`src/rtl/spw_pkg.sv`:
```
// Shared constants for the packet CRC FIFO: CRC-32 polynomial and seed.
package spw_pkg;
  localparam logic [31:0] CRC_POLY = 32'h04C11DB7;
  localparam logic [31:0] CRC_INIT = 32'hFFFFFFFF;
endpackage

```
`src/rtl/crc32_dw_step.sv`:
```
// One-cycle CRC-32 update over a DW-bit word, MSB first, unreflected.
module crc32_dw_step
  import spw_pkg::*;
#(
  parameter int DW = 8
) (
  input  logic [31:0]   crc_in,
  input  logic [DW-1:0] data,
  output logic [31:0]   crc_nxt
);

  // Unrolled bit-serial LFSR; synthesis flattens this to an XOR network.
  always_comb begin
    crc_nxt = crc_in;
    for (int i = DW - 1; i >= 0; i--) begin
      if (crc_nxt[31] ^ data[i]) begin
        crc_nxt = {crc_nxt[30:0], 1'b0} ^ CRC_POLY;
      end else begin
        crc_nxt = {crc_nxt[30:0], 1'b0};
      end
    end
  end

endmodule

```
`src/rtl/pkt_crc_fifo.sv`:
```
// Synchronous FIFO storing {eop, data} words, with a running CRC-32 that
// publishes the checksum of each packet as its EOP word is written.
module pkt_crc_fifo
  import spw_pkg::*;
#(
  parameter int DW       = 8,
  parameter int AW       = 4,
  parameter int AF_LEVEL = 2**AW - 2,
  parameter int CRC_EN   = 1
) (
  input  logic          clk,
  input  logic          rst,
  input  logic          wr_en,
  input  logic [DW-1:0] din,
  input  logic          wr_eop,
  input  logic          rd_en,
  output logic [DW-1:0] dout,
  output logic          dout_eop,
  output logic          full,
  output logic          empty,
  output logic          almost_full,
  output logic [AW:0]   count,
  output logic          wr_ovf,
  output logic          rd_unf,
  output logic [31:0]   crc_out,
  output logic          crc_valid
);

  localparam int DEPTH = 2**AW;

  logic [DW:0]   mem_q [DEPTH];
  logic [AW:0]   wr_ptr_q, wr_ptr_d;
  logic [AW:0]   rd_ptr_q, rd_ptr_d;
  logic [AW:0]   count_q, count_d;
  logic          full_q, empty_q, af_q;
  logic          ovf_q, unf_q;
  logic [DW-1:0] dout_q;
  logic          dout_eop_q;
  logic          wr_acc, rd_acc;

  // Acceptance uses only registered flags, so a read never frees room for a
  // same-cycle write and a write never falls through to a same-cycle read.
  assign wr_acc = wr_en & ~full_q & ~rst;
  assign rd_acc = rd_en & ~empty_q & ~rst;

  always_comb begin
    wr_ptr_d = wr_ptr_q + (AW+1)'(wr_acc);
    rd_ptr_d = rd_ptr_q + (AW+1)'(rd_acc);
    count_d  = count_q + (AW+1)'(wr_acc) - (AW+1)'(rd_acc);
  end

  always_ff @(posedge clk) begin
    if (rst) begin
      wr_ptr_q   <= '0;
      rd_ptr_q   <= '0;
      count_q    <= '0;
      full_q     <= 1'b0;
      empty_q    <= 1'b1;
      af_q       <= 1'b0;
      ovf_q      <= 1'b0;
      unf_q      <= 1'b0;
      dout_q     <= '0;
      dout_eop_q <= 1'b0;
    end else begin
      wr_ptr_q <= wr_ptr_d;
      rd_ptr_q <= rd_ptr_d;
      count_q  <= count_d;
      full_q   <= (wr_ptr_d[AW] != rd_ptr_d[AW]) &&
                  (wr_ptr_d[AW-1:0] == rd_ptr_d[AW-1:0]);
      empty_q  <= (wr_ptr_d == rd_ptr_d);
      af_q     <= (count_d >= (AW+1)'(AF_LEVEL));
      ovf_q    <= wr_en & full_q;
      unf_q    <= rd_en & empty_q;
      if (rd_acc) begin
        {dout_eop_q, dout_q} <= mem_q[rd_ptr_q[AW-1:0]];
      end
    end
  end

  always_ff @(posedge clk) begin
    if (wr_acc) begin
      mem_q[wr_ptr_q[AW-1:0]] <= {wr_eop, din};
    end
  end

  assign dout        = dout_q;
  assign dout_eop    = dout_eop_q;
  assign full        = full_q;
  assign empty       = empty_q;
  assign almost_full = af_q;
  assign count       = count_q;
  assign wr_ovf      = ovf_q;
  assign rd_unf      = unf_q;

  if (CRC_EN != 0) begin : g_crc
    logic [31:0] crc_run_q, crc_step, crc_out_q;
    logic        crc_valid_q;

    crc32_dw_step #(.DW(DW)) u_step (
      .crc_in  (crc_run_q),
      .data    (din),
      .crc_nxt (crc_step)
    );

    always_ff @(posedge clk) begin
      if (rst) begin
        crc_run_q   <= CRC_INIT;
        crc_out_q   <= '0;
        crc_valid_q <= 1'b0;
      end else begin
        crc_valid_q <= wr_acc & wr_eop;
        if (wr_acc) begin
          if (wr_eop) begin
            crc_out_q <= crc_step;
            crc_run_q <= CRC_INIT;
          end else begin
            crc_run_q <= crc_step;
          end
        end
      end
    end

    assign crc_out   = crc_out_q;
    assign crc_valid = crc_valid_q;
  end else begin : g_no_crc
    assign crc_out   = '0;
    assign crc_valid = 1'b0;
  end

endmodule

```
`config.mk`:
```
export PLATFORM = asap7
export DESIGN_NAME = pkt_crc_fifo
export DESIGN_NICKNAME = d
export VERILOG_FILES = /design/src/rtl/spw_pkg.sv /design/src/rtl/crc32_dw_step.sv /design/src/rtl/pkt_crc_fifo.sv
export SDC_FILE = /design/constraint.sdc
export NUM_CORES = 1
export LEC_CHECK = 0
export BUFFER_PORTS_ARGS = -buffer_cell BUFx3_ASAP7_75t_R
export CORE_ASPECT_RATIO = 1.5
export CORE_MARGIN = 0.5
export CORE_UTILIZATION = 50
export CORNER = BC
export CTS_BUF_LIST = BUFx16f_ASAP7_75t_R
export CTS_CLUSTER_DIAMETER = 15
export DETAILED_ROUTE_END_ITERATION = 12
export GPL_TIMING_DRIVEN = 0
export HOLD_SLACK_MARGIN = 15.0
export PLACE_DENSITY = 0.72
export REMOVE_ABC_BUFFERS = 1
export SLEW_MARGIN = 20
export SYNTH_ARGS = -nofsm -noshare
export SYNTH_HDL_FRONTEND = slang
export SYNTH_SLANG_ARGS = --single-unit
```
`constraint.sdc`:
```
# times in ps, capacitances in fF
create_clock -name clk -period 217 [get_ports clk]
set_input_delay 0 -clock clk [delete_from_list [all_inputs] [get_ports clk]]
set_output_delay 0 -clock clk [all_outputs]
set_load 2 [all_outputs]
```
# Word-level counts from Yosys, hierarchy flattened
# Memories as Yosys holds them, arrays and structs flattened. A register that Yosys moved wholly into a read port is not among the register bits.
# Index checks and enable logic that the tools add are counted.
# W data, S select, Z words.
[totals]
n_memories = 1
register_bits = 85
ram_bits = 144
output_inout_bits = 52
[mem_list]
columns = ["memory", "depth", "word_bits", "rd", "rd_clocked_by_memory_dff", "wr", "line", "rtl"]
rows = [
  ["mem_q", 16, 9, 1, 1, 1, "pkt_crc_fifo.sv:31", "logic [DW:0] mem_q [DEPTH];"],
]
[op_classes]
eq_ne = 3
n_mux = 11
n_addsub = 4
n_lt_le_gt_ge = 1
n_bitwise = 26
reduce_logical = 2
[op_table]
columns = ["cell", "n"]
rows = [
  ["$mux W27", 8],
  ["$not A14 Y14", 8],
  ["$mux W32", 1],
  ["$add A5 B1 Y5", 3],
  ["$xor A1 B1 Y1", 8],
  ["$and A1 B1 Y1", 7],
  ["$eq A5 B5 Y1", 1],
  ["$ge A5 B4 Y1 const B", 1],
  ["$sub A5 B1 Y5", 1],
  ["$eq A4 B4 Y1", 1],
  ["$not A1 Y1", 3],
  ["$mux W1", 2],
  ["$reduce_and A2 Y1", 1],
  ["$logic_and A1 B1 Y1", 1],
  ["$ne A1 B1 Y1", 1],
]

# Logic depth before layout (Yosys ltp)
# Gate-level depths: netlist of the first run.
[depth]
ltp_word = 17
ltp_mapped = 10
mapped_depth_nobuf = 10

# Hierarchy
# A second synthesis of the first run with hierarchy kept.
[unflattened]
cells_unflattened = 1269
hier_area_um2 = 164.696
[modules_own_cells]
columns = ["mod", "seq_area_each_um2", "area_per_inst_um2", "n_inst", "cells_each"]
rows = [
  ["pkt_crc_fifo", 69.401, 152.930, 1, 1196],
  ["crc32_dw_step", 0.000, 11.766, 1, 73],
]

# Worst setup path after synthesis of the first run
# No wires, ideal clock.
[synth_timing]
path_type = "reg-to-reg"
startpoint = "register full_q, in the netlist full"
endpoint = "register af_q, in the netlist almost_full"
stages_incl_launch_ff = 10
t_required_ps = 203.1
n_path_buf = 0
setup_slack_ps = -33.2
arrival_ps = 236.4
synth_period_minus_slack_ps = 250.2
path_cell_list = "DFFHQNx1 > NAND2x1 > XNOR2x2 > OR3x1 > INVx1 > FAx1 > XNOR2x2 > XNOR2x2 > OR3x1 > OAI22x1"
[synth_via]
elab_chain_cells = 6
[synth_lines]
columns = ["item", "line", "rtl"]
rows = [
  ["start: declaration", "pkt_crc_fifo.sv:35", "logic full_q, empty_q, af_q;"],
  ["start signal: assignment", "pkt_crc_fifo.sv:68", "full_q <= (wr_ptr_d[AW] != rd_ptr_d[AW]) &&"],
  ["$not A1 Y1", "pkt_crc_fifo.sv:43", "assign wr_acc = wr_en & ~full_q & ~rst;"],
  ["$and A1 B1 Y1 (2 in a row)", "pkt_crc_fifo.sv:43", ""],
  ["$add A5 B1 Y5", "pkt_crc_fifo.sv:49", "count_d = count_q + (AW+1)'(wr_acc) - (AW+1)'(rd_acc);"],
  ["$sub A5 B1 Y5", "pkt_crc_fifo.sv:49", ""],
  ["$ge A5 B4 Y1", "pkt_crc_fifo.sv:71", "af_q <= (count_d >= (AW+1)'(AF_LEVEL));"],
  ["end signal: assignment", "pkt_crc_fifo.sv:71", ""],
  ["end: declaration", "pkt_crc_fifo.sv:35", ""],
]
# Every way passes these cells.
# A chain may end at the register's enable or synchronous reset.

# Final worst setup path of the first run
[layout_timing]
startpoint = "register empty_q, in the netlist empty"
endpoint = "register af_q, in the netlist almost_full"
[layout_via]
elab_chain_cells = 5
[layout_lines]
columns = ["item", "line", "rtl"]
rows = [
  ["start: declaration", "pkt_crc_fifo.sv:35", ""],
  ["start signal: assignment", "pkt_crc_fifo.sv:70", "empty_q <= (wr_ptr_d == rd_ptr_d);"],
  ["$not A1 Y1", "pkt_crc_fifo.sv:44", "assign rd_acc = rd_en & ~empty_q & ~rst;"],
  ["$and A1 B1 Y1 (2 in a row)", "pkt_crc_fifo.sv:44", ""],
  ["$sub A5 B1 Y5", "pkt_crc_fifo.sv:49", ""],
  ["$ge A5 B4 Y1", "pkt_crc_fifo.sv:71", ""],
]
# Every way passes these cells.

==> results.yml, run 1 <==
min_path:
  hp-class: "in2reg"
power:
  p_sw_mw: 1.32
  combPwrFrac: 0.288
  clock_power_share: 0.279
  p_seq_frac: 0.433
  internal_power_mw: 3.38
  powerDensity_nw_per_um2: 25600
  ir_drop_mv: 8.60
  total_leakage_power_nw: 133
  swShare: 0.281
timing:
  rsz0062_at_grt: "yes"
  min_period_ps: 236
  tightest_slew_ps: 162
  layout_setup_ws_ps: -19.3
  setup_viol: 14
  fmax_mhz: 4230
  relSlewSlack: 0.493
  clock_skew_ps: 6.53
  final.setup.tns_ps: -154
  finalCritPeriodShare: 1.09
  slew_viol_final: 0
  hold_viol: 0
synth:
  ys_seq_area_frac: 0.429
  yosysWarnings: 1
  synth_comb_area_leader: "compound AO/OA/AOI/OAI gates"
  syn_inst: 1212
  synthesis.area_um2: 162
  synth_compound_area_frac: 0.208
  synth-simple-area-share: 0.199
  avgSynthCellArea_um2: 0.133
  synthAdderAreaFrac: 0.00126
  yosysUniqueCellTypes: 28
  yosys_register_bits: 238
  synth_xor_area_frac: 0.0920
worst_setup_path:
  worstSetupPathType: "reg2reg"
  cp-end-kind: "flip-flop"
  crit_arrival_ps: 281
  critPathMaxFanout: 3
  critPathRequiredTime_ps: 262
  start_kind: "flip-flop"
route:
  first_iter_violations: 160
  drtPass1Iterations: 4
  ant_nets: 0
  routed_wl_um: 3320
  viasPerCell: 7.06
  routedWlPerCell_um: 2.25
  wl_m3_um: 1830
  drc_errors: 0
  m2Wirelength_um: 1220
  vias: 10400
  wl_m4_um: 219
final_layout:
  syn2layout_area_growth_pct: 13.5
  final_cell_mix: "DFFHQNx1, AO21x1, NOR2x1"
  fin_util: 0.574
  nets: 1322
  final_layout_size_suffix_gt1_frac: 0.386
  final_common_cell: "DFFHQNx1"
  n_antenna_cell: 0
clock_network:
  cts.path.max_buffers: 3
  path_clk_slew_ps: 15
  htreeDepth: 1
  cts_made_buffers: 14
  clock-sinks: 238
  cts_root_buffer: "BUFx16f"
  cts_tree: "built"
  clock_latency_ps: 55
floorplanning:
  die_x_um: 15.7
  core_area_um2: 320
  io_pins: 65
  initial_utilization: 0.505
  fp-row-count: 81
  dieArea_um2: 361
  die_h_um: 23.0
flow_run:
  cap_viol_max_count: 0
placed_design:
  hpwl_um: 1890
  port_buffers: 64
  gp_congestion: 0.543
  post-place-ws_ps: -190
grt:
  grt_max_degree: 46
  grt_first_pass_wirelength_um: 5010
  grt_use_total: 0.109
  grt_pass1_vias: 9388
  grt_overflow: 0
outcome:
  status: "finished with violations"
  violations: "setup timing"
## state kept, by name, summed over array words and instances (netlist names)
| register | flops |
|---|---|
| crc_out | 32 |
| wr_ovf | 1 |
| g_crc.crc_run_q | 32 |
| count | 5 |
| dout | 8 |
| mem_q | 144 |
| empty | 1 |
| rd_unf | 1 |
| full | 1 |
| wr_ptr_q | 5 |
| rd_ptr_q | 5 |
| almost_full | 1 |
| crc_valid | 1 |
| dout_eop | 1 |
## per-stage QoR
step	instance area [µm²]	hold slack, ps	total power, mW	instances
after floorplan	155	-4.96	3.18	1122
after global placement	165	14.6	3.36	1348
after detailed placement	166	15.0	3.36	1351
after CTS	182	16.1	4.69	1463
after global routing	184	18.6	4.81	1478
final	184	17.2	4.70	1478
## final timing paths
kind                              start          end  slack, ps  cells past startpoint
worst max-delay path              empty  almost_full        -19                      9
worst min-delay path             din[7]  mem_q[4][7]         17                      5
worst max register to register    empty  almost_full        -19                      9
worst min register to register  dout[3]      dout[3]         35                      1
## cells by family (layout without fill, tap and decap cells)
kind of cell	after synthesis	after routing
adder cells (fa/ha/maj)	1	1
flip-flops	238	238
XOR/XNOR	92	92
AND/OR/NAND/NOR	363	364
buffers and inverters	192	295
AO/OA/AOI/OAI	326	326
## area by class of cell
cell class / instances / area, µm²
clock buffer: 16 / 5.13
clock inverter: 8 / 0.773
fill: 1626 / 136
inverter: 102 / 4.65
multi-input combinational: 783 / 82.4
sequential: 238 / 69.5
tap: 162 / 4.72
timing repair buffer: 169 / 16.4
## routing by layer
layer / vias to the layer above / part of all wire / track usage
M1: 4133 / - / -
M2: 5829 / 0.37 / 0.240
M3: 424 / 0.55 / 0.251
M4: 54 / 0.066 / 0.0157
M5: 0 / 0.017 / 0.0168
M6: 0 / 0 / 0
M7: - / 0 / 0
## timing repair
item | in CTS | in global routing
gates cloned | 8 | 1
setup buffers | 27 | 15
hold endpoints to repair | 181 | 0
hold buffers | 53 | 0
pin swaps | 30 | 15
endpoints found under the setup margin | 90 | 78
resized for setup | 52 | 13
## power groups by stage
stage / clock network, mW / registers [mW] / logic, mW
after floorplan: 0 / 2.08 / 1.10
after global placement: 0 / 2.10 / 1.26
after detailed placement: 0 / 2.10 / 1.26
after CTS: 1.31 / 2.04 / 1.34
after global routing: 1.36 / 2.05 / 1.41
final: 1.31 / 2.04 / 1.35
## cells in the mapped netlist (all sizes together)
cell type / n / area (µm²)
AND3: 9 / 0.787
OA21: 50 / 5.10
FA: 1 / 0.204
AND4: 3 / 0.306
OA211: 71 / 8.28
OR3: 9 / 0.787
OAI21: 11 / 1.28
OAI22: 1 / 0.146
BUF: 90 / 6.97
AND2: 54 / 4.72
NOR3: 1 / 0.160
OR2: 36 / 3.15
OR5: 4 / 0.467
NOR2: 130 / 11.4
XOR2: 19 / 3.05
OR4: 12 / 1.22
AOI21: 5 / 0.583
DFFHQN: 238 / 69.4
AOI22: 27 / 3.94
AO21: 152 / 13.3
XNOR2: 73 / 11.8
NAND2: 105 / 9.19
AO32: 9 / 1.05
INV: 102 / 4.48
## worst max-delay path, stage by stage, from the launching register on
cell      delay, ps
DFFHQNx1         45
NAND2x2          17
XNOR2x2          28
OR3x1            21
INVx2             8
FAx1             21
XNOR2x2          27
XNOR2x2          26
OR3x1            22
OAI22x1          11
No activity file was read; power rests on OpenSTA's default activity.
==> run 2: changes to the inputs <==
Settings changed: PLACE_DENSITY 0.72 to 0.81.
==> results.yml, run 2 (synthesis results as in run 1) <==
clock_network:
  clock_latency_ps: 55
  cts.path.max_buffers: 3
  cts_made_buffers: 13
  clock-sinks: 238
  cts_tree: "built"
  htreeDepth: 1
  path_clk_slew_ps: 17
  cts_root_buffer: "BUFx16f"
timing:
  slew_viol_final: 0
  tightest_slew_ps: 159
  clock_skew_ps: 5.95
  setup_viol: 14
  layout_setup_ws_ps: -22.7
  fmax_mhz: 4170
  hold_viol: 0
  finalCritPeriodShare: 1.10
  min_period_ps: 240
  final.setup.tns_ps: -156
  relSlewSlack: 0.504
  rsz0062_at_grt: "yes"
  hold_ws_ps: 17.2
placed_design:
  port_buffers: 64
  hpwl_um: 1870
  gp_congestion: 0.555
floorplanning:
  dieArea_um2: 361
  die_x_um: 15.7
  fp-row-count: 81
  io_pins: 65
  core_area_um2: 320
  initial_utilization: 0.505
  die_h_um: 23.0
worst_setup_path:
  critPathMaxFanout: 6
  critPathRequiredTime_ps: 259
  cp-end-kind: "flip-flop"
  slowest_stage: "DFFHQNx1"
  path_delay_family: "XOR/XNOR gates"
  crit_top_cell: "XNOR2x2"
  worstSetupPathType: "reg2reg"
  slowest_delay_ps: 44
  start_kind: "flip-flop"
  timing.critical_path.buf_inv: 1
  path_cells: "NAND2x2 > XNOR2x2 > OR3x1 > INVx2 > FAx1 > XNOR2x2 > XNOR2x2 > OR3x1 > OAI22x1"
  crit_arrival_ps: 282
grt:
  grt_use_total: 0.104
  grt_max_degree: 35
  grt_first_pass_wirelength_um: 4930
  grt_pass1_vias: 9673
  grt_overflow: 0
final_layout:
  final.fill_count: 1480
  syn2layout_area_growth_pct: 13.9
  nets: 1332
  final_cell_mix: "DFFHQNx1, AO21x1, NOR2x1"
  largest_reg_flops: 144
  n_antenna_cell: 0
  final_common_cell: "DFFHQNx1"
  final_layout_size_suffix_gt1_frac: 0.390
route:
  first_iter_violations: 186
  drtPass1Iterations: 3
  viasPerCell: 7.06
  routedWlPerCell_um: 2.15
  drc_errors: 0
  ant_nets: 0
  routed_wl_um: 3200
  vias: 10500
power:
  ir_drop_mv: 9.49
  total_leakage_power_nw: 134
  powerDensity_nw_per_um2: 24800
min_path:
  hp-class: "in2reg"
outcome:
  status: "finished with violations"
  violations: "setup timing"
flow_run:
  cap_viol_max_count: 0
[run 2: cell types whose count changed in the layout (fill, tap and decap cells not counted), sizes merged]
cell,delta
BUF,+8
[run 2: final cells by class]
class                   instances  area [µm²]  area share
flip-flops and latches        238        69.5       0.377
multi-input cells             783        82.5       0.448
inverters                     102        4.74      0.0257
repair buffers                179        17.6      0.0957
well taps                     162        4.72      0.0256
repair inverters                1      0.0875    0.000475
clock buffers                  14        4.49      0.0244
clock inverters                 7       0.627     0.00340
[run 2: report_power, final]
part           switching, mW  total (mW)  internal, mW
clock network          0.583        1.19         0.604
logic                  0.577        1.35         0.773
registers              0.124        2.04          1.91
total                   1.28        4.57          3.29
[run 2: path summary, 6_finish.rpt]
path | startpoint | to | slack, ps | cells past startpoint
worst max-delay path | empty | almost_full | -23 | 9
worst min-delay path | din[6] | mem_q[1][6] | 17 | 5
worst max register to register | empty | almost_full | -23 | 9
worst min register to register | dout[7] | dout[7] | 35 | 1
[run 2: stage by stage]
step | cells | worst slack [ps] | instance area (µm²) | power (mW) | utilization
floorplan | 1122 | -317 | 155 | 3.18 | -
global placement | 1348 | -450 | 165 | 3.35 | 0.516
detailed placement | 1351 | -175 | 166 | 3.35 | 0.519
CTS | 1462 | -23.1 | 181 | 4.55 | 0.566
global route | 1486 | -28.0 | 184 | 4.67 | 0.576
finish | 1486 | -22.7 | 184 | 4.57 | 0.576
[run 2: tightest hold or removal path: cells and delay by family]
family,cells,cell delay (ps)
buf+inv,4,61
compound gates,1,21
[run 2: what timing repair did]
action,in CTS,in global routing
gates cloned,11,1
hold endpoints to repair,181,5
pin swaps,29,19
setup endpoints to repair,88,127
setup buffers,24,23
resized for setup,53,21
hold buffers,56,1
[run 2: per-layer routing]
| layer | GRT usage | routed length [µm] | up-vias |
|---|---|---|---|
| M7 | 0 | 0 | - |
| M6 | 0 | 0 | 0 |
| M5 | 0.0155 | 50 | 0 |
| M4 | 0.0115 | 221 | 46 |
| M3 | 0.241 | 1770 | 433 |
| M2 | 0.232 | 1160 | 5854 |
| M1 | - | - | 4151 |
==> run 3: changes to the inputs <==
Settings changed: CORE_UTILIZATION 50 to 55, PLACE_DENSITY 0.81 to 0.87, SKIP_CTS_REPAIR_TIMING set to 1.
==> results.yml, run 3 (synthesis results as in run 1) <==
worst_setup_path:
  r2r_slack_ps: -27
  r2r_start: "full"
  reg2reg_to: "almost_full"
  cp-end-kind: "flip-flop"
  critPathRequiredTime_ps: 259
  worstSetupPathType: "reg2reg"
  crit_arrival_ps: 286
  start_kind: "flip-flop"
  critPathMaxFanout: 4
  reg2regPathDepth: 9
timing:
  min_period_ps: 244
  relSlewSlack: 0.494
  hold_ws_ps: 14.3
  clock_skew_ps: 5.17
  setup_viol: 14
  layout_setup_ws_ps: -27.3
  finalCritPeriodShare: 1.13
  tightest_slew_ps: 162
  fmax_mhz: 4090
  rsz0062_at_grt: "yes"
  hold_viol: 0
  slew_viol_final: 0
final_layout:
  nets: 1306
  largest_reg_flops: 144
  fin_util: 0.623
  final_common_cell: "DFFHQNx1"
  final_cells: 1452
  n_antenna_cell: 0
  final.fill_count: 1317
  final_area_um2: 180
  syn2layout_area_growth_pct: 11.5
  final_layout_size_suffix_gt1_frac: 0.380
  final_cell_mix: "DFFHQNx1, AO21x1, NOR2x1"
floorplanning:
  initial_utilization: 0.559
  fp-row-count: 77
  dieArea_um2: 330
  die_h_um: 22.0
  die_x_um: 15.0
  core_area_um2: 290
  io_pins: 65
clock_network:
  cts.path.max_buffers: 3
  cts_made_buffers: 13
  clock_latency_ps: 55
  htreeDepth: 1
  cts_tree: "built"
  cts_root_buffer: "BUFx16f"
  path_clk_slew_ps: 21
  clock-sinks: 238
min_path:
  hold_depth: 7
  worstHoldStart: "wr_eop"
  hp-class: "in2reg"
  whs_endpoint: "mem_q[2][8]"
power:
  total_leakage_power_nw: 128
  total_power_mw: 4.59
  ir_drop_mv: 8.36
  powerDensity_nw_per_um2: 25400
placed_design:
  gp_congestion: 0.543
  hpwl_um: 1850
  post_dp_cell_area_um2: 166
  port_buffers: 64
  placed_cells: 1342
grt:
  grt_pass1_vias: 9193
  grt_use_total: 0.0997
  grt_max_degree: 54
  grt_first_pass_wirelength_um: 4420
  grt_overflow: 0
route:
  vias: 10400
  first_iter_violations: 245
  routedWlPerCell_um: 2.12
  viasPerCell: 7.19
  drtPass1Iterations: 4
  drc_errors: 0
  ant_nets: 0
  routed_wl_um: 3080
outcome:
  status: "finished with violations"
  violations: "setup timing"
flow_run:
  cap_viol_max_count: 0
run 3: changes by cell type in the layout (fill, tap and decap cells not counted), sizes merged:
cell / previous run / this run
OR3: 10 / 9
CKINVDC: 1 / 0
BUF: 193 / 167
INV: 109 / 111
run 3: worst max path at each step:
stage	slack [ps]	depth (start not counted)	endpoint	start
after global routing	-36	9	almost_full	full
after detailed placement	-174	6	dout[3]	rd_ptr_q[0]
final	-27	9	almost_full	full
after global placement	-447	6	dout[3]	rd_ptr_q[1]
after CTS	-170	6	dout[3]	rd_ptr_q[0]
after floorplan	-317	6	dout[0]	rd_ptr_q[1]
run 3: routing by layer:
layer / GRT usage / vias to the layer above / wire length [µm]
M1: - / 4095 / -
M2: 0.222 / 5759 / 1100
M3: 0.227 / 524 / 1680
M4: 0.0141 / 65 / 254
M5: 0.0170 / 0 / 50
M6: 0 / 0 / 0
M7: 0 / - / 0
run 3: critical path: stages (launching register included):
cell	delay, ps
DFFHQNx2	51
NAND2x2	17
XNOR2x2	28
OR3x1	21
INVx2	8
FAx1	22
XNOR2x2	26
XNOR2x2	26
OR3x1	22
OAI22x1	11
run 3: report_power, final:
group | internal (mW) | switching (mW) | total (mW)
sequential | 1.91 | 0.123 | 2.03
clock | 0.609 | 0.594 | 1.20
combinational | 0.770 | 0.582 | 1.35
total | 3.29 | 1.30 | 4.59
run 3: through the flow:
stage / worst slack (ps) / TNS, ps
3_3_place_gp: -447 / -13176
2_1_floorplan: -317 / -6175
5_1_grt: -35.5 / -228
6_report: -27.3 / -142
4_1_cts: -170 / -4171
3_5_place_dp: -174 / -7553
run 3: layout make-up:
class,instances,area (µm²),area share
Timing Repair inverter,2,0.204,0.00113
Clock inverter,7,0.539,0.00299
Timing Repair Buffer,153,14.6,0.0811
Inverter,102,4.74,0.0263
Tap cell,154,4.49,0.0249
Clock buffer,14,4.49,0.0249
Multi-Input combinational cell,782,81.8,0.454
Sequential cell,238,69.5,0.385
